File: config.mk
export PLATFORM = ihp-sg13g2
export DESIGN_NAME = para_stream_tx
export DESIGN_NICKNAME = d
export VERILOG_FILES = /design/src/rtl/para_tx_pkg.sv /design/src/rtl/para_sec_cnt.sv /design/src/rtl/para_stream_tx.sv
export SDC_FILE = /design/constraint.sdc
export NUM_CORES = 1
export LEC_CHECK = 0
export BUFFER_PORTS_ARGS = -buffer_cell sg13g2_buf_2
export CORE_MARGIN = 25
export CORE_UTILIZATION = 35
export DETAILED_ROUTE_END_ITERATION = 7
export GPL_TIMING_DRIVEN = 0
export PLACE_DENSITY_LB_ADDON = 0.1
export SLEW_MARGIN = 10
export SYNTH_ARGS = -nofsm -noshare
export SYNTH_HDL_FRONTEND = slang
export SYNTH_HIERARCHICAL = 1
export SYNTH_SLANG_ARGS = --single-unit
export TNS_END_PERCENT = 1
File: constraint.sdc
create_clock -name clk -period 1.3 [get_ports clk]
set_clock_uncertainty 0.05 [all_clocks]
set_input_delay 0.065 -clock clk [delete_from_list [all_inputs] [get_ports clk]]
set_output_delay 0.065 -clock clk [all_outputs]
set_load 0.05 [all_outputs]
File: src/rtl/para_tx_pkg.sv
// rtl/para_tx_pkg.sv - shared types and helpers for the parameter stream transmitter
//
// Purpose: state encoding, section index constants and the stream-length helper
//          used by para_stream_tx and para_sec_cnt.
// Ports:   none (package).

`ifndef PARA_WIDTH
`define PARA_WIDTH 16
`endif

package para_tx_pkg;

  typedef enum logic [1:0] {
    IDLE  = 2'd0,
    LOAD  = 2'd1,
    FLUSH = 2'd2,
    RUN   = 2'd3
  } state_t;

  localparam logic [2:0] SEC_RSIGN = 3'd0;
  localparam logic [2:0] SEC_BN_A  = 3'd1;
  localparam logic [2:0] SEC_BN_B  = 3'd2;
  localparam logic [2:0] SEC_BETA  = 3'd3;
  localparam logic [2:0] SEC_GAMMA = 3'd4;
  localparam logic [2:0] SEC_ZETA  = 3'd5;

  // rsign section plus five per-channel sections (bn_a, bn_b, beta, gamma, zeta)
  function automatic int para_total(input int fm_depth, input int ch_num);
    return fm_depth + 5 * ch_num;
  endfunction

endpackage

File: src/rtl/para_sec_cnt.sv
// rtl/para_sec_cnt.sv - word index to section index and last-word flag
//
// Purpose: maps a stream word index onto its section (0 = rsign, 1..5 = bn_a ..
//          zeta) and flags the final word of the stream.
// Ports:
//   cnt      in   CNT_W  word index within the stream
//   section  out  3      section of word cnt (indices past the end stay at zeta)
//   last     out  1      cnt is the final word index (TOTAL-1)

module para_sec_cnt
  import para_tx_pkg::*;
#(
  parameter int FM_DEPTH    = 128,
  parameter int CHANNEL_NUM = 256,
  parameter int CNT_W       = 11
) (
  input  logic [CNT_W-1:0] cnt,
  output logic [2:0]       section,
  output logic             last
);

  localparam int TOTAL = para_total(FM_DEPTH, CHANNEL_NUM);

  // Threshold compares instead of a divide: section k starts at
  // FM_DEPTH + (k-1)*CHANNEL_NUM, all of which are elaboration constants.
  always_comb begin
    section = SEC_RSIGN;
    for (int k = 1; k <= 5; k++) begin
      if (int'(cnt) >= FM_DEPTH + (k - 1) * CHANNEL_NUM) begin
        section = 3'(k);
      end
    end
  end

  assign last = (cnt == CNT_W'(TOTAL - 1));

endmodule

File: src/rtl/para_stream_tx.sv
// rtl/para_stream_tx.sv - streams a layer's parameter words from memory to its para_loader
//
// Purpose: on start, reads TOTAL words from a 1-cycle-latency memory and streams
//          them on para_out/data_e_para with mode low; after the last word and
//          SETTLE idle cycles, raises mode (calculate) and pulses done.
// Ports:
//   clk          in   1       system clock
//   rst          in   1       synchronous reset, active-high
//   start        in   1       pulse: begin (re)load; honoured only in IDLE/RUN
//   mem_rd       out  1       memory read strobe
//   mem_addr     out  ADDR_W  memory read address
//   mem_rdata    in   PARA_W  read data, valid one cycle after mem_rd
//   para_out     out  PARA_W  parameter word to para_loader
//   data_e_para  out  1       para_out valid
//   mode         out  1       0 = reload, 1 = calculate
//   section      out  3       section index of the current para_out word
//   busy         out  1       load or flush in progress
//   done         out  1       one-cycle pulse as mode rises

module para_stream_tx
  import para_tx_pkg::*;
#(
  parameter int FM_DEPTH    = 128,
  parameter int CHANNEL_NUM = 256,
  parameter int PARA_W      = `PARA_WIDTH,
  parameter int ADDR_W      = 11,
  parameter int BASE_ADDR   = 0,
  parameter int SETTLE      = 2
) (
  input  logic                     clk,
  input  logic                     rst,
  input  logic                     start,
  output logic                     mem_rd,
  output logic [ADDR_W-1:0]        mem_addr,
  input  logic [PARA_W-1:0]        mem_rdata,
  output logic signed [PARA_W-1:0] para_out,
  output logic                     data_e_para,
  output logic                     mode,
  output logic [2:0]               section,
  output logic                     busy,
  output logic                     done
);

  localparam int TOTAL = para_total(FM_DEPTH, CHANNEL_NUM);
  localparam int CNT_W = $clog2(TOTAL + 1);
  localparam int SET_W = $clog2(SETTLE + 1);

  state_t           state;
  state_t           state_nxt;
  logic [CNT_W-1:0] rd_cnt;
  logic [CNT_W-1:0] wr_cnt;
  logic [SET_W-1:0] settle_cnt;
  logic             settle_done;
  logic             rd_last;
  logic             wr_last;
  logic [2:0]       rd_sec;
  logic             mem_rd_q;
  logic             done_q;
  logic             start_ok;
  logic             unused_sec_cnt;

  // Read side only needs the last-word flag, write side only the section.
  para_sec_cnt #(
    .FM_DEPTH    (FM_DEPTH),
    .CHANNEL_NUM (CHANNEL_NUM),
    .CNT_W       (CNT_W)
  ) u_rd_sec (
    .cnt     (rd_cnt),
    .section (rd_sec),
    .last    (rd_last)
  );

  para_sec_cnt #(
    .FM_DEPTH    (FM_DEPTH),
    .CHANNEL_NUM (CHANNEL_NUM),
    .CNT_W       (CNT_W)
  ) u_wr_sec (
    .cnt     (wr_cnt),
    .section (section),
    .last    (wr_last)
  );

  assign unused_sec_cnt = ^{rd_sec, wr_last};

  // FLUSH lasts SETTLE+1 cycles: one for the last read's data to land, then SETTLE idle.
  assign settle_done = (settle_cnt == SET_W'(SETTLE));
  assign start_ok    = start && ((state == IDLE) || (state == RUN));

  always_ff @(posedge clk) begin
    if (rst) begin
      state <= IDLE;
    end else begin
      state <= state_nxt;
    end
  end

  always_comb begin
    state_nxt = state;
    case (state)
      IDLE:    if (start)       state_nxt = LOAD;
      LOAD:    if (rd_last)     state_nxt = FLUSH;
      FLUSH:   if (settle_done) state_nxt = RUN;
      RUN:     if (start)       state_nxt = LOAD;
      default:                  state_nxt = IDLE;
    endcase
  end

  always_comb begin
    mem_rd   = (state == LOAD);
    mem_addr = mem_rd ? (ADDR_W'(BASE_ADDR) + ADDR_W'(rd_cnt)) : '0;
    mode     = (state == RUN);
    busy     = (state == LOAD) || (state == FLUSH);
    done     = done_q;
  end

  always_ff @(posedge clk) begin
    if (rst) begin
      rd_cnt      <= '0;
      wr_cnt      <= '0;
      settle_cnt  <= '0;
      mem_rd_q    <= 1'b0;
      data_e_para <= 1'b0;
      para_out    <= '0;
      done_q      <= 1'b0;
    end else begin
      mem_rd_q    <= mem_rd;
      data_e_para <= mem_rd_q;
      if (mem_rd_q) begin
        para_out <= mem_rdata;
      end

      done_q <= (state == FLUSH) && settle_done;

      if ((state == FLUSH) && !settle_done) begin
        settle_cnt <= settle_cnt + SET_W'(1);
      end else begin
        settle_cnt <= '0;
      end

      // Counters saturate at TOTAL; a restart only happens once the previous
      // stream has fully drained, so clearing both here is safe.
      if (start_ok) begin
        rd_cnt <= '0;
        wr_cnt <= '0;
      end else begin
        if (mem_rd && (rd_cnt != CNT_W'(TOTAL))) begin
          rd_cnt <= rd_cnt + CNT_W'(1);
        end
        if (data_e_para && (wr_cnt != CNT_W'(TOTAL))) begin
          wr_cnt <= wr_cnt + CNT_W'(1);
        end
      end
    end
  end

endmodule

File: ihp-sg13g2_excerpts/config.mk
# Excerpt of ihp-sg13g2/config.mk
# A value set with ?= is a default, which the design's own settings replace.
export DONT_USE_CELLS += \
sg13g2_lgcp_1 \
sg13g2_sighold \
sg13g2_slgcp_1 \
sg13g2_dfrbp_2
export CORE_MARGIN ?= 17.5
export PLACE_DENSITY ?= 0.65
export MIN_ROUTING_LAYER    ?= Metal2
export MAX_ROUTING_LAYER    ?= Metal5
File: ihp-sg13g2_excerpts/tech.lef
# Excerpt of ihp-sg13g2/lef/sg13g2_tech.lef
LAYER Metal1
  TYPE ROUTING ;
  DIRECTION HORIZONTAL ;
  PITCH 0.42 ;
  WIDTH 0.16 ;
END Metal1
LAYER Metal2
  TYPE ROUTING ;
  DIRECTION VERTICAL ;
  PITCH 0.48 ;
  WIDTH 0.20 ;
END Metal2
LAYER Metal3
  TYPE ROUTING ;
  DIRECTION HORIZONTAL ;
  PITCH 0.42 ;
  WIDTH 0.20 ;
END Metal3
LAYER Metal4
  TYPE ROUTING ;
  DIRECTION VERTICAL ;
  PITCH 0.48 ;
  WIDTH 0.20 ;
END Metal4
LAYER Metal5
  TYPE ROUTING ;
  DIRECTION HORIZONTAL ;
  PITCH 0.42 ;
  WIDTH 0.20 ;
END Metal5
# Excerpt of ihp-sg13g2/lef/sg13g2_stdcell.lef
SITE CoreSite
  CLASS CORE ;
  SIZE 0.48 BY 3.78 ;
END CoreSite
File: ihp-sg13g2_excerpts/setRC.tcl
# Excerpt of ihp-sg13g2/setRC.tcl
# kohm/um and pF/um, for estimates until the routed wires are extracted.
set_layer_rc -layer Metal2 -resistance 2.53519E-03 -capacitance 1.69121E-04
set_layer_rc -layer Metal3 -resistance 1.54329E-03 -capacitance 1.82832E-04
set_layer_rc -layer Metal4 -resistance 6.31424E-04 -capacitance 1.66454E-04
set_layer_rc -layer Metal5 -resistance 6.84051E-04 -capacitance 8.57431E-05
set_wire_rc -signal -resistance 2.07259E-03 -capacitance 1.73072E-04
set_wire_rc -clock -resistance 2.48603E-03 -capacitance 1.44812E-04
File: ihp-sg13g2_excerpts/cells.lib
/* An excerpt, not the whole library; the values are those that the flow read. Cells: for some kinds
   of gate, the type with the most total area after synthesis (run 1). It also covers part of the
   worst setup path after synthesis (run 1). Some of that path's arcs have their delay table, with
   only the index points near the path's slews and loads. Of an arc's conditions, only those that
   set its delay on the path are kept. Further tables are examples, with their first few index
   points only. Other cells, attributes and tables are omitted. */
/* ihp-sg13g2/lib/sg13g2_stdcell_typ_1p20V_25C.lib */
library (sg13g2_stdcell_typ_1p20V_25C) {
  delay_model : table_lookup;
  capacitive_load_unit (1,pf);
  leakage_power_unit : "1pW";
  time_unit : "1ns";
  voltage_unit : "1V";
  input_threshold_pct_fall : 50;
  input_threshold_pct_rise : 50;
  nom_temperature : 25;
  nom_voltage : 1.2;
  output_threshold_pct_fall : 50;
  output_threshold_pct_rise : 50;
  slew_lower_threshold_pct_fall : 20;
  slew_lower_threshold_pct_rise : 20;
  slew_upper_threshold_pct_fall : 80;
  slew_upper_threshold_pct_rise : 80;
  operating_conditions (sg13g2_stdcell_typ_1p20V_25C) {
    process : 1;
    temperature : 25;
    voltage : 1.2;
  }
  lu_table_template (TIMING_DELAY_7x7ds1) {
    variable_1 : input_net_transition;
    variable_2 : total_output_net_capacitance;
  }
  power_lut_template (passive_POWER_7x1ds1) {
    variable_1 : input_transition_time;
  }
  cell (sg13g2_a21oi_1) {
    area : 9.072;
    cell_leakage_power : 114.477;
    pin (Y) {
      direction : "output";
      function : "!((A1*A2)+B1)";
      max_capacitance : 0.3;
    }
    pin (A1) {
      direction : "input";
      capacitance : 0.00301392;
    }
    pin (A2) {
      direction : "input";
      capacitance : 0.00304949;
    }
    pin (B1) {
      direction : "input";
      capacitance : 0.00287829;
    }
  }
  cell (sg13g2_buf_1) {
    area : 7.2576;
    pin (X) {
      direction : "output";
      function : "A";
      max_capacitance : 0.3;
      timing () {
        related_pin : "A";
        timing_sense : positive_unate;
        timing_type : combinational;
        cell_fall (TIMING_DELAY_7x7ds1) {
          index_1 ("0.0186, 0.0966, 0.174");
          index_2 ("0.0234, 0.039");
          values ( \
            "0.107891, 0.142774", \
            "0.142136, 0.177085", \
            "0.163464, 0.198522" \
          );
        }
      }
    }
    pin (A) {
      direction : "input";
      capacitance : 0.00226339;
    }
  }
  cell (sg13g2_dfrbpq_1) {
    area : 48.9888;
    cell_leakage_power : 510.516;
    pin (Q) {
      direction : "output";
      function : "IQ";
      max_capacitance : 0.3;
      timing () {
        related_pin : "CLK";
        timing_sense : non_unate;
        timing_type : rising_edge;
        cell_rise (TIMING_DELAY_7x7ds1) {
          index_1 ("0.0186, 0.0966");
          index_2 ("0.039, 0.0648");
          values ( \
            "0.264872, 0.336742", \
            "0.303134, 0.374646" \
          );
        }
      }
    }
    pin (CLK) {
      direction : "input";
      capacitance : 0.00276968;
      internal_power () {
        rise_power (passive_POWER_7x1ds1) {
          index_1 ("0.0186, 0.0966");
          values ( \
            "0.0110468, 0.0106605" \
          );
        }
      }
    }
    pin (D) {
      direction : "input";
      capacitance : 0.00141962;
    }
    pin (RESET_B) {
      direction : "input";
      capacitance : 0.00508666;
    }
    ff (IQ,IQN) {
      clear : "RESET_B'";
      clocked_on : "CLK";
      next_state : "D";
    }
  }
  cell (sg13g2_nand2_1) {
    area : 7.2576;
    cell_leakage_power : 81.2456;
    pin (Y) {
      direction : "output";
      function : "!(A*B)";
      max_capacitance : 0.3;
    }
    pin (A) {
      direction : "input";
      capacitance : 0.00288593;
    }
    pin (B) {
      direction : "input";
      capacitance : 0.00297812;
    }
  }
  cell (sg13g2_nand4_1) {
    area : 10.8864;
    pin (Y) {
      direction : "output";
      function : "!(A*B*C*D)";
      max_capacitance : 0.3;
      timing () {
        related_pin : "D";
        timing_sense : negative_unate;
        timing_type : combinational;
        cell_fall (TIMING_DELAY_7x7ds1) {
          index_1 ("0.174, 0.3294");
          index_2 ("0.001, 0.0234, 0.039");
          values ( \
            "0.1265, 0.313436, 0.436884", \
            "0.15249, 0.354015, 0.480567" \
          );
        }
      }
    }
    pin (A) {
      direction : "input";
      capacitance : 0.00287103;
    }
    pin (B) {
      direction : "input";
      capacitance : 0.00301034;
    }
    pin (C) {
      direction : "input";
      capacitance : 0.00302907;
    }
    pin (D) {
      direction : "input";
      capacitance : 0.00299934;
    }
  }
  cell (sg13g2_nor2_1) {
    area : 7.2576;
    pin (Y) {
      direction : "output";
      function : "!(A+B)";
      max_capacitance : 0.3;
      timing () {
        related_pin : "B";
        timing_sense : negative_unate;
        timing_type : combinational;
        cell_fall (TIMING_DELAY_7x7ds1) {
          index_1 ("0.0186, 0.0966");
          index_2 ("0.001, 0.0234, 0.039");
          values ( \
            "0.0219387, 0.0737406, 0.108211", \
            "0.0431965, 0.119781, 0.157191" \
          );
        }
      }
    }
    pin (A) {
      direction : "input";
      capacitance : 0.00304068;
    }
    pin (B) {
      direction : "input";
      capacitance : 0.00291906;
    }
  }
  cell (sg13g2_nor4_1) {
    area : 10.8864;
    pin (Y) {
      direction : "output";
      function : "!(A+B+C+D)";
      max_capacitance : 0.3;
      timing () {
        related_pin : "A";
        timing_sense : negative_unate;
        timing_type : combinational;
        cell_rise (TIMING_DELAY_7x7ds1) {
          index_1 ("0.0186, 0.0966, 0.174");
          index_2 ("0.001, 0.0234");
          values ( \
            "0.11587, 0.382602", \
            "0.141161, 0.408673", \
            "0.158012, 0.427982" \
          );
        }
      }
    }
    pin (A) {
      direction : "input";
      capacitance : 0.00298675;
    }
    pin (B) {
      direction : "input";
      capacitance : 0.003003;
    }
    pin (C) {
      direction : "input";
      capacitance : 0.00297233;
    }
    pin (D) {
      direction : "input";
      capacitance : 0.00283259;
    }
  }
  cell (sg13g2_xnor2_1) {
    area : 14.5152;
    cell_leakage_power : 194.767;
    pin (Y) {
      direction : "output";
      function : "!(A^B)";
      max_capacitance : 0.3;
      timing () {
        related_pin : "B";
        timing_sense : positive_unate;
        timing_type : combinational;
        when : "A";
        cell_rise (TIMING_DELAY_7x7ds1) {
          index_1 ("0.0186, 0.0966, 0.174");
          index_2 ("0.001, 0.0234");
          values ( \
            "0.0680719, 0.134896", \
            "0.100331, 0.168662", \
            "0.121679, 0.190904" \
          );
        }
      }
    }
    pin (A) {
      direction : "input";
      capacitance : 0.00562179;
    }
    pin (B) {
      direction : "input";
      capacitance : 0.00508831;
    }
  }
}
Word level (Yosys, flattened, before mapping)
Cells that the tools add are included.
{"block": "classes", "order_cmp": 5, "n_reduce_logical": 13, "n_mux": 10, "add_sub_neg": 3, "bitwise": 1, "eq_ne": 10}
{"cell": "adder 11 x 1 -> 11 bit, second input constant", "count": 2}
{"cell": ">= comparator 11 x 10 -> 1 bit, second input constant", "count": 2}
{"cell": "!= test 11 bit, second input constant", "count": 2}
{"cell": "== test 11 bit, second input constant", "count": 1}
{"cell": ">= comparator 11 bit, second input constant", "count": 1}
{"cell": ">= comparator 11 x 8 -> 1 bit, second input constant", "count": 1}
{"cell": ">= comparator 11 x 9 -> 1 bit, second input constant", "count": 1}
{"cell": "two-way mux 11 bit", "count": 1}
{"cell": "two-way mux 2 bit", "count": 5}
{"cell": "== test 2 bit, second input constant", "count": 3}
{"cell": "two-way mux 3 bit", "count": 2}
{"cell": "one-hot mux 2 bit (3 select lines)", "count": 1}
{"cell": "OR reduction 2 bit", "count": 3}
{"cell": "logical AND 1 bit", "count": 5}
{"cell": "!= test 2 x 1 -> 1 bit, second input constant", "count": 2}
{"cell": "AND reduction 3 bit", "count": 1}
{"cell": "adder 2 x 1 -> 2 bit, second input constant", "count": 1}
{"cell": "== test 2 x 1 -> 1 bit, second input constant", "count": 1}
{"cell": "logical NOT 2 bit", "count": 1}
{"cell": "logical OR 1 bit", "count": 2}
{"cell": "!= test 2 bit, second input constant", "count": 1}
{"cell": "logical NOT 1 bit", "count": 1}
{"cell": "two-way mux 1 bit", "count": 1}
{"cell": "inverter 1 bit", "count": 1}
{"block": "word_totals", "wordCells": 50, "in_bits": 19, "register_bits": 45, "output_inout_bits": 35}

Logic depth before layout (Yosys ltp)
Gate-level depths: netlist (run 1).
{"block": "logic_depth", "ltp_word": 6, "ltp_mapped": 5, "depth_no_buf": 5}

Hierarchy
The synthesis (run 1) kept the hierarchy.
{"mod": "para_stream_tx", "instances": 1, "cells_each": 226, "area_each_um2": 3870.1}
{"mod": "para_sec_cnt", "instances": 2, "cells_each": 14, "area_each_um2": 136.1}

Worst setup path after synthesis (run 1)
Ideal clock, no wire load.
{"block": "synth_path", "path_kind": "register to register", "start": "register data_e_para", "end": "register wr_cnt[9]", "n_path_buf": 1, "arrival_time_ps": 969, "setup_slack_ps": 157, "period_less_slack_ps": 1143, "setup_ps": 124, "path_stages_with_launch": 6, "path_cell_list": "dfrbpq_1 nand4_1 buf_1 nor4_1 xnor2_1 nor2_1"}
{"block": "synth_between", "elab_chain_cells": 1}
{"element": "from (decl)", "line_no": "para_stream_tx.sv:37", "text": "output logic data_e_para,"}
{"element": "from (signal assigned)", "line_no": "para_stream_tx.sv:127", "text": "data_e_para <= mem_rd_q;"}
{"element": "logical AND 1 bit", "line_no": "para_stream_tx.sv:149", "text": "if (data_e_para && (wr_cnt != CNT_W'(TOTAL))) begin"}
{"element": "to (signal assigned)", "line_no": "para_stream_tx.sv:150", "text": "wr_cnt <= wr_cnt + CNT_W'(1);"}
{"element": "to (decl)", "line_no": "para_stream_tx.sv:51", "text": "logic [CNT_W-1:0] wr_cnt;"}
No other way between the ends.
A chain may end at the register's enable or synchronous reset.

Worst setup path after layout (run 1)
{"block": "layout_path", "start": "register state[1]", "end": "output mem_addr[7]"}
{"block": "layout_between", "elab_chain_cells": 2}
{"element": "from (decl)", "line_no": "para_stream_tx.sv:48", "text": "state_t state;"}
{"element": "from (signal assigned)", "line_no": "para_stream_tx.sv:93", "text": "state <= state_nxt;"}
{"element": "== test 2 x 1 -> 1 bit", "line_no": "para_stream_tx.sv:109", "text": "mem_rd = (state == LOAD);"}
{"element": "two-way mux 11 bit", "line_no": "para_stream_tx.sv:110", "text": "mem_addr = mem_rd ? (ADDR_W'(BASE_ADDR) + ADDR_W'(rd_cnt)) : '0;"}
{"element": "to (decl)", "line_no": "para_stream_tx.sv:34", "text": "output logic [ADDR_W-1:0] mem_addr,"}
No other way between the ends.

Cells and area after synthesis (run 1), for the excerpt's cell types
{"cell_type": "dfrbpq_1", "count": 45, "total_area_um2": 2204.5}
{"cell_type": "nand2_1", "count": 32, "total_area_um2": 232.2}
{"cell_type": "xnor2_1", "count": 16, "total_area_um2": 232.2}
{"cell_type": "a21oi_1", "count": 24, "total_area_um2": 217.7}
{"cell_type": "nor2_1", "count": 28, "total_area_um2": 203.2}
{"cell_type": "nor4_1", "count": 8, "total_area_um2": 87.1}
{"cell_type": "buf_1", "count": 10, "total_area_um2": 72.6}
{"cell_type": "nand4_1", "count": 6, "total_area_um2": 65.3}
{"cell_type": "types not in the excerpt (19)", "count": 85, "total_area_um2": 827.3}
{"cell_type": "total", "count": 254, "total_area_um2": 4142.2}

Slew, load and delay along the worst setup path after synthesis (run 1)
Ideal clock, no wire load.
{"block": "synth_launch", "path_kind": "register to register", "launch_clock_arrival_ns": 0.0000}
{"cell_type": "dfrbpq_1", "arc": "CLK to Q", "edge_in_out": "rise to rise", "in_slew_ns": 0.0000, "fanout": 5, "load_cap_pF": 0.0644, "arc_delay_ns": 0.3267}
{"cell_type": "nand4_1", "arc": "D to Y", "edge_in_out": "rise to fall", "in_slew_ns": 0.2675, "fanout": 1, "load_cap_pF": 0.0022, "arc_delay_ns": 0.1529}
{"cell_type": "buf_1", "arc": "A to X", "edge_in_out": "fall to fall", "in_slew_ns": 0.0796, "fanout": 8, "load_cap_pF": 0.0261, "arc_delay_ns": 0.1408}
{"cell_type": "nor4_1", "arc": "A to Y", "edge_in_out": "fall to rise", "in_slew_ns": 0.0883, "fanout": 1, "load_cap_pF": 0.0051, "arc_delay_ns": 0.1875}
{"cell_type": "xnor2_1", "arc": "B to Y", "edge_in_out": "rise to rise", "in_slew_ns": 0.1515, "fanout": 1, "load_cap_pF": 0.0030, "arc_delay_ns": 0.1216}
{"cell_type": "nor2_1", "arc": "B to Y", "edge_in_out": "rise to fall", "in_slew_ns": 0.0772, "fanout": 1, "load_cap_pF": 0.0014, "arc_delay_ns": 0.0393}
{"block": "synth_capture", "arrival_time_ns": 0.9688, "required_time_ns": 1.1262, "setup_slack_ns": 0.1575}

==> run metrics, run 1 <==
status=completed; area growth from synthesis to layout=35.9%; Post-Syn Area=about 0.0040 mm2; CTS buffer count=9; Final Net Count=slightly below 400; share of layout cells above drive strength 1=roughly 19%; DRT iter0 DRCs=84; CP Data Required Time=1.19 ns; Total Routed Length=7.83 mm; DRT Metal2 WL=between 4 and 5 mm; die area=between 0.02 and 0.025 mm2; FF/Latch Area=about 0.0022 mm2; Highest Clock Rate=between 0.8 and 0.9 GHz; post-route antenna net violation count=0; Mapped Cells=241; max-fanout violation count=0; first-pass GRT wire length=roughly 12 mm; H-Tree Depth=3; vias per std cell=around 5; Synth Area per Inst=between 15 and 20 um2; RePlAce Congestion=roughly 0.52; router iterations before antenna repair=4; Fin. Hold Viols=0; Tmin final=1.18 ns; FP Rows=27; relative slew slack=between 90 and 100%; DP HPWL=between 6 and 7 mm; max-slew violation count=0; unrepaired setup endpoints after global routing=false; CORE AREA=0.0109 mm2; via count=between 1500 and 2000; die height=around 160 um; endpoint type of the worst setup path=primary output; worst skew pair latency=approximately 0.22 ns; CTS Sinks=between 40 and 50; GRT Total Usage=under 10%; Final Cycle Share=between 90 and 100%; largest net degree at the start of global routing=9; Startpoint Class=register; routed wl Metal4=196 um; crit path DAT=roughly 1.1 ns; vias in the first global route=approximately 2000; Tapcells=0; Tightest Pin Transition=0.185 ns; Root Driver=buf_4; clk slew on worst S/H paths=0.05 ns; Reg2Reg Setup Slack=roughly 0.13 ns; DP Area=slightly below 0.005 mm2; HP Class=input pin to register; Yosys warnings=5; port bufs=52; starting density of the core=between 30% and 40%; Pwr per Cell Area=a little under 500 mW/mm2; Leak Pwr=roughly 360 nW; # DRC=0; Filler cells=between 600 and 700; Multi-input gate area=0.00166 mm2; MaxCap Viol Count=0; CTS Buffer Depth=2; worst setup path category=register to primary output; TNS Setup=0 ns; post-route cell area=0.00546 mm2; grt ovf=0; initial antenna violation count=0; CTS tree=built; antenna diode count=0; hold slack=0.0424 ns; Die X=between 150 and 200 um; I/O Pins=54; Metal3 routed WL=roughly 3.6 mm; final setup violation count=0; VDD IR-drop max=around 5300 uV; crit-path max FO=8; wire length per cell after detailed routing=20.8 um
==> stage by stage <==
stage,setup WS (ns),instances,power (W),utilization (%)
2_1_floorplan,0.157,285,0.00205,-
3_3_place_gp,0.135,337,0.00210,44.2
3_5_place_dp,-0.0101,346,0.00211,44.8
4_1_cts,0.00188,376,0.00272,49.3
5_1_grt,0.0104,376,0.00280,50.2
6_report,0.121,376,0.00269,50.2
==> layout by cell type, fill, tap and decap left out <==
cell / instances
or3_1: 1
xor2_1: 4
nor3_1: 6
xnor2_1: 15
buf_1: 15
o21ai_1: 4
a22oi_1: 1
buf_4: 10
nor2_1: 26
inv_1: 12
nor2b_1: 2
and4_1: 2
nor4_2: 1
a21o_1: 1
tiehi: 45
and3_1: 2
dfrbpq_2: 1
nor4_1: 8
nand4_1: 4
a221oi_1: 1
nand2b_2: 2
nand3_1: 7
a21oi_1: 22
nand2_1: 30
dlygate4sd3_1: 17
buf_2: 47
dfrbpq_1: 44
nand3b_1: 2
inv_4: 3
nand2b_1: 18
buf_8: 9
and2_1: 14
==> path summary, 6_finish.rpt <==
path            startpoint             to  cells after the start
max reg2reg       state[1]      wr_cnt[1]                      7
min reg2reg  settle_cnt[0]  settle_cnt[0]                      1
min                  start       state[0]                      3
max               state[1]    mem_addr[7]                      7
==> where the power goes <==
part | switching [W] | total (W) | internal (W)
Sequential | 0.0000131 | 0.00191 | 0.00190
Combinational | 0.000121 | 0.000216 | 0.0000951
Clock | 0.000302 | 0.000564 | 0.000262
Total | 0.000436 | 0.00269 | 0.00226
==> critical path, stage by stage (launching register included) <==
cell and delay (ns):
dfrbpq_2 0.21, nand2b_2 0.13, inv_4 0.03, buf_4 0.11, buf_8 0.08, buf_8 0.07, and2_1 0.10, buf_8 0.10
==> what timing repair did <==
item	CTS	global route
gates resized for setup	14	11
endpoints found under the hold margin	19	0
gates cloned	0	0
setup buffers	1	0
setup endpoints to repair	11	24
hold buffers	17	0
==> final cells by class <==
cell class	count	area share, %
flip-flops and latches	45	40.4
clock buffers	9	2.39
repair buffers	79	17.4
tie cells	45	5.98
plain buffers	10	1.63
clock inverters	3	0.299
inverters	12	1.50
multi-input cells	173	30.4
==> metal layers <==
layer,GRT usage [%],share of wire (%),vias to the layer above
Metal3,7.44,45,21
Metal1,-,-,1059
Metal2,11.2,52,763
Metal4,0,2.5,0
Metal5,0,0,-
==> sequential cells by signal (all words and copies together) (netlist names) <==
name,cells
para_out,16
rd_cnt,11
wr_cnt,11
settle_cnt,2
state,2
data_e_para,1
done,1
mem_rd_q,1
Note: power is estimated with default switching activity, not from simulation.
==> inputs of run 2 (changes only) <==
--- a/config.mk
+++ b/config.mk
@@ -6,7 +6,6 @@
 export NUM_CORES = 1
 export LEC_CHECK = 0
 export BUFFER_PORTS_ARGS = -buffer_cell sg13g2_buf_2
-export CORE_MARGIN = 25
 export CORE_UTILIZATION = 35
 export DETAILED_ROUTE_END_ITERATION = 7
 export GPL_TIMING_DRIVEN = 0
==> constraint.sdc (replaced) <==
create_clock -name clk -period 1.5 [get_ports clk]
set_clock_uncertainty 0.05 [all_clocks]
set_input_delay 0.075 -clock clk [delete_from_list [all_inputs] [get_ports clk]]
set_output_delay 0.075 -clock clk [all_outputs]
set_load 0.05 [all_outputs]
==> run 2 against run 1 <==
Effect of this change: cell count stayed put; flip-flop and latch count is the same; critical path depth unchanged; setup slack improved by 0.029 ns; critical endpoint is now mem_addr[10].
==> run metrics, run 2 (same netlist as run 1, synthesis figures left out) <==
CTS Sinks=45 (unchanged); relative slew slack=92.3% (was 92.6%); Final Cycle Share=90.0%; max FFs per register=16 (unchanged); Crit-path slowest cell=dfrbpq_1 (was dfrbpq_2); status=completed (unchanged); worst setup path category=register to primary output (unchanged); H-Tree Depth=3 (unchanged); CTS buffer count=9 (unchanged); most frequent cells in the layout=buf_2 (56), dfrbpq_1 (45), tiehi (45) (was buf_2 (47), tiehi (45), dfrbpq_1 (44)); Filler cells=673 (was 655); Most flops, register=para_out (unchanged); MaxCap Viol Count=0 (unchanged); die area=0.0202 mm2 (was 0.0247 mm2); biggest regs=para_out (16), rd_cnt (11), wr_cnt (11) (unchanged); Leak Pwr=364 nW (was 363 nW); Finished Core Util=48.8% (was 50.2%); router iterations before antenna repair=4 (unchanged); most common cell after layout, fill and taps aside=buf_2 (unchanged); first-pass GRT wire length=11.9 mm (was 12.4 mm); largest net degree at the start of global routing=9 (unchanged); initial antenna violation count=0 (unchanged); post-route antenna net violation count=0 (unchanged); Multi-input gate area=0.00165 mm2 (was 0.00166 mm2); endpoint type of the worst setup path=primary output (unchanged); Final Net Count=394 (unchanged); clk slew on worst S/H paths=0.04 ns (was 0.05 ns); max-fanout violation count=0 (unchanged); port bufs=52 (unchanged); Die X=142 um (was 157 um); CTS Buffer Depth=2 (unchanged); max-slew violation count=0 (unchanged); GRT Total Usage=5.33% (was 4.56%); wire length per cell after detailed routing=19.5 um (was 20.8 um); VDD IR-drop max=5040 uV (was 5260 uV); crit-path cells=nand2b_2 > inv_4 > buf_2 > buf_1 > buf_2 > and2_1 > buf_2 (was nand2b_2 > inv_4 > buf_4 > buf_8 > buf_8 > and2_1 > buf_8); Highest Clock Rate=around 0.74 GHz; final setup violation count=0 (unchanged); antenna diode count=0 (unchanged); Tapcells=0 (unchanged); Fin. Hold Viols=0 (unchanged); grt ovf=0 (unchanged); CP dominant cell by count=buf_2 (was buf_8); unrepaired setup endpoints after global routing=false (unchanged); via count=1819 (was 1843); Root Driver=buf_4 (unchanged); starting density of the core=36.9% (unchanged); Max stage delay on crit path=0.23 ns (was 0.21 ns); Startpoint Class=register (unchanged); Worst Reg-to-Reg Cells=7 (unchanged); Sw Share=16.4% (was 16.2%); CP Data Required Time=1.37 ns (was 1.19 ns); Sw Pwr=0.000382 W (was 0.000436 W); I/O Pins=54 (unchanged); DP HPWL=5.55 mm (was 6.03 mm); crit path DAT=1.22 ns (was 1.06 ns); die height=142 um (was 157 um); Tmin final=between 1 and 1.5 ns; sequential share of power=71.1% (about the same); share of layout cells above drive strength 1=18.6% (was 19.4%); CORE AREA=0.0109 mm2 (unchanged); Comb pwr share=7.7% (was 8.0%); Tightest Pin Transition=0.194 ns (was 0.185 ns); FF/Latch Area=0.00220 mm2 (was 0.00221 mm2); HP Class=input pin to register (unchanged); Total Power=0.00233 W (was 0.00269 W); Pwr per Cell Area=439 mW/mm2 (was 494 mW/mm2); CTS tree=built (unchanged); worst skew pair latency=0.23 ns (was 0.22 ns); RePlAce Congestion=0.500 (was 0.524); FP Rows=27 (unchanged); TNS Setup=0 ns (unchanged); power share of the clock group=21.2% (was 20.9%); vias per std cell=4.84 (was 4.90); DRT iter0 DRCs=126 (was 84); vias in the first global route=1966 (was 2006); area growth from synthesis to layout=32.2% (was 35.9%); # DRC=0 (unchanged); Hold Path Depth=4 (was 3); P_int=0.00195 W (was 0.00226 W); crit-path max FO=8 (unchanged); Total Routed Length=7.32 mm (was 7.83 mm)
-- run 2: cell count changes in the layout (fill, tap and decap cells not counted) --
cell / previous run / this run
buf_4: 10 / 9
nand2b_1: 18 / 19
dfrbpq_1: 44 / 45
buf_2: 47 / 56
buf_8: 9 / 0
buf_1: 15 / 16
nand2b_2: 2 / 1
dfrbpq_2: 1 / 0
-- run 2: critical path: cells and delay by family (launching register included) --
family                 cells  cell delay [ns]
buffers and inverters      5             0.50
flip-flops                 1             0.23
AND/OR/NAND/NOR            2             0.26
-- run 2: through the flow --
step | cell area (um2) | hold slack [ns] | instances | worst slack, ns
2_1_floorplan | 4340 | 0.131 | 285 | 0.357
3_3_place_gp | 4810 | 0.197 | 337 | 0.325
3_5_place_dp | 4870 | 0.203 | 346 | 0.166
4_1_cts | 5310 | 0.0448 | 376 | 0.0102
5_1_grt | 5310 | 0.0444 | 376 | 0.0365
6_report | 5310 | 0.0537 | 376 | 0.150
-- run 2: path summary, 6_finish.rpt --
| kind | startpoint | end | slack [ns] |
|---|---|---|---|
| max | state[1] | mem_addr[10] | 0.15 |
| min | start | state[1] | 0.05 |
| max reg2reg | state[1] | rd_cnt[3] | 0.23 |
| min reg2reg | settle_cnt[0] | settle_cnt[0] | 0.23 |
-- run 2: final cells by class --
cell class,count,area share [%]
buffer,10,1.37
clock buffer,9,2.46
clock inverter,3,0.307
inverter,12,1.54
multi-input combinational,173,31.1
sequential,45,41.5
tie,45,6.15
timing repair buffer,79,15.6
-- run 2: routing by layer --
metal | routed length, um | share of wire (%) | GRT usage (%) | up-vias
Metal5 | 0 | 0 | 0 | -
Metal4 | 20 | 0.27 | 0 | 0
Metal3 | 3390 | 46 | 8.71 | 8
Metal2 | 3910 | 53 | 13.1 | 758
Metal1 | - | - | - | 1053
-- run 2: power by group through the flow --
stage | logic [W] | clock network, W | registers, W
floorplan | 0.0000662 | 0 | 0.00171
global placement | 0.000143 | 0 | 0.00168
detailed placement | 0.000150 | 0 | 0.00168
CTS | 0.000178 | 0.000523 | 0.00166
global route | 0.000196 | 0.000567 | 0.00166
finish | 0.000179 | 0.000494 | 0.00166
-- run 2: repair_timing --
item	4_1_cts	5_1_grt
resized for setup	0	4
gates cloned	0	0
hold buffers	17	0
setup buffers	1	0
endpoints found under the setup margin	8	11
endpoints found under the hold margin	17	0
==> inputs of run 3 (changes only) <==
--- a/config.mk
+++ b/config.mk
@@ -10,6 +10,7 @@
 export DETAILED_ROUTE_END_ITERATION = 7
 export GPL_TIMING_DRIVEN = 0
 export PLACE_DENSITY_LB_ADDON = 0.1
+export SETUP_SLACK_MARGIN = 0.2
 export SLEW_MARGIN = 10
 export SYNTH_ARGS = -nofsm -noshare
 export SYNTH_HDL_FRONTEND = slang
==> run 3 against run 2 <==
Effect of this change: setup slack improved by 0.13 ns; hold slack improved by 0.0059 ns; flip-flop and latch count did not move; critical endpoint is now mem_addr[7]; via count rose by 0.93%; die area did not move; global-route usage barely moved; routed wire length barely moved; highest routed layer unchanged; sequential share of layout area fell by 0.84 points; maximum frequency rose by 10%; largest cell class unchanged; critical path depth did not move.
==> run metrics, run 3 (same netlist as run 1, synthesis figures left out) <==
clk slew on worst S/H paths=0.04 ns (about the same); most common cell after layout, fill and taps aside=buf_2 (unchanged); vias per std cell=4.88 (was 4.84); max FFs per register=16 (unchanged); crit-path max FO=8 (unchanged); MaxCap Viol Count=0 (unchanged); vias in the first global route=1975 (was 1966); starting density of the core=36.9% (unchanged); max-slew violation count=0 (unchanged); post-route antenna net violation count=0 (unchanged); TNS Setup=0 ns (unchanged); area growth from synthesis to layout=35.1% (was 32.2%); FP Rows=27 (unchanged); RePlAce Congestion=0.500 (unchanged); unrepaired setup endpoints after global routing=true (was false); hold slack=0.0596 ns (was 0.0537 ns); CP Data Required Time=1.37 ns (about the same); # DRC=0 (unchanged); Finished Core Util=49.9% (was 48.8%); Die X=142 um (unchanged); routed wl Metal4=70 um (was 20 um); Tapcells=0 (unchanged); Non-Filler Instances=376 (unchanged); reg2reg start=state[1] (unchanged); initial antenna violation count=0 (unchanged); CORE AREA=0.0109 mm2 (unchanged); Tightest Pin Transition=0.196 ns (was 0.194 ns); CTS buffer count=9 (unchanged); Pwr per Cell Area=431 mW/mm2 (was 439 mW/mm2); DRT iter0 DRCs=118 (was 126); Tmin final=1.22 ns (was 1.35 ns); Placed Instances=346 (unchanged); FF-to-FF End=rd_cnt[3] (unchanged); GRT Total Usage=5.37% (was 5.33%); final setup violation count=0 (unchanged); biggest regs=para_out (16), rd_cnt (11), wr_cnt (11) (unchanged); status=completed (unchanged); die height=142 um (unchanged); worst setup path category=register to primary output (unchanged); first-pass GRT wire length=12.0 mm (was 11.9 mm); worst skew pair latency=0.23 ns (about the same); I/O Pins=54 (unchanged); Worst Reg-to-Reg Cells=7 (unchanged); wire length per cell after detailed routing=19.5 um (about the same); Reg2Reg Setup Slack=0.36 ns (was 0.23 ns); Hold Crit Start=start (unchanged); setup ws final=0.276 ns (was 0.150 ns); Leak Pwr=362 nW (was 364 nW); Total Routed Length=7.32 mm (about the same); HP Class=input pin to register (unchanged); endpoint type of the worst setup path=primary output (unchanged); Root Driver=buf_4 (unchanged); CTS Buffer Depth=2 (unchanged); max-fanout violation count=0 (unchanged); DP Worst Slack=0.166 ns (unchanged); via count=1836 (was 1819); Startpoint Class=register (unchanged); CTS Sinks=45 (unchanged); Metal3 routed WL=3.37 mm (was 3.39 mm); router iterations before antenna repair=4 (unchanged); Final Net Count=394 (unchanged); Hold Path End=state[0] (was state[1]); DRT Metal2 WL=3.88 mm (was 3.91 mm); H-Tree Depth=3 (unchanged); share of layout cells above drive strength 1=19.7% (was 18.6%); most frequent cells in the layout=buf_2 (49), tiehi (45), dfrbpq_1 (44) (was buf_2 (56), dfrbpq_1 (45), tiehi (45)); Fin. Hold Viols=0 (unchanged); largest net degree at the start of global routing=9 (unchanged); die area=0.0202 mm2 (unchanged); Final Cycle Share=81.6% (was 90.0%); DP HPWL=5.55 mm (unchanged); relative slew slack=92.2% (was 92.3%); Most flops, register=para_out (unchanged); crit path DAT=1.10 ns (was 1.22 ns); VDD IR-drop max=5040 uV (about the same); antenna diode count=0 (unchanged); grt ovf=0 (unchanged); port bufs=52 (unchanged); Highest Clock Rate=0.817 GHz (was 0.741 GHz); Hold Path Depth=3 (was 4); CTS tree=built (unchanged)
## run 3: cell count changes in the layout (fill, tap and decap cells not counted)
cell      previous run  this run
buf_4                9        12
dfrbpq_2             0         1
buf_8                0         6
buf_2               56        49
nand2b_2             1         2
dfrbpq_1            45        44
nand2b_1            19        18
buf_1               16        14
## run 3: final cells by class
class                           instances  area (um2)
Timing Repair Buffer                   79         934
Clock buffer                            9         131
Fill cell                             664        5450
Multi-Input combinational cell        173        1660
Clock inverter                          3        16.3
Tie cell                               45         327
Sequential cell                        45        2210
Inverter                               12        81.6
Buffer                                 10        74.4
## run 3: stage by stage
step | total power [W] | cell area, um2
finish | 0.00234 | 5430
floorplan | 0.00177 | 4340
global placement | 0.00182 | 4810
detailed placement | 0.00183 | 4870
global route | 0.00243 | 5430
CTS | 0.00236 | 5360
## run 3: what timing repair did
action	4_1_cts	5_1_grt
gates cloned	0	0
setup endpoints to repair	12	23
gates resized for setup	14	9
hold buffers	17	0
setup buffers	1	0
hold endpoints to repair	17	0
## run 3: metal layers
layer	GRT usage [%]	vias to the layer above	share of wire [%]
Metal5	0	-	0
Metal4	0	0	0.96
Metal3	8.72	19	46
Metal2	13.3	763	53
Metal1	-	1054	-
## run 3: worst max-delay path: stages, from the launching register on
cell and delay (ns):
dfrbpq_2 0.21, nand2b_2 0.14, inv_4 0.03, buf_4 0.10, buf_2 0.09, buf_8 0.08
and2_1 0.09, buf_4 0.12
## run 3: where the power goes
part,total [W],internal [W],switching [W]
clock,0.000494,0.000227,0.000267
combinational,0.000184,0.0000804,0.000103
sequential,0.00166,0.00165,0.0000113
total,0.00234,0.00195,0.000381
## run 3: how the worst max path moves through the flow
stage                startpoint           end  slack, ns  depth (start not counted)
finish                 state[1]   mem_addr[7]       0.28                          7
global route           state[1]   mem_addr[7]       0.19                          7
CTS                    state[1]  mem_addr[10]       0.20                          7
detailed placement     state[1]    rd_cnt[10]       0.17                          6
global placement       state[1]     rd_cnt[8]       0.32                          5
floorplan           data_e_para     wr_cnt[9]       0.36                          5
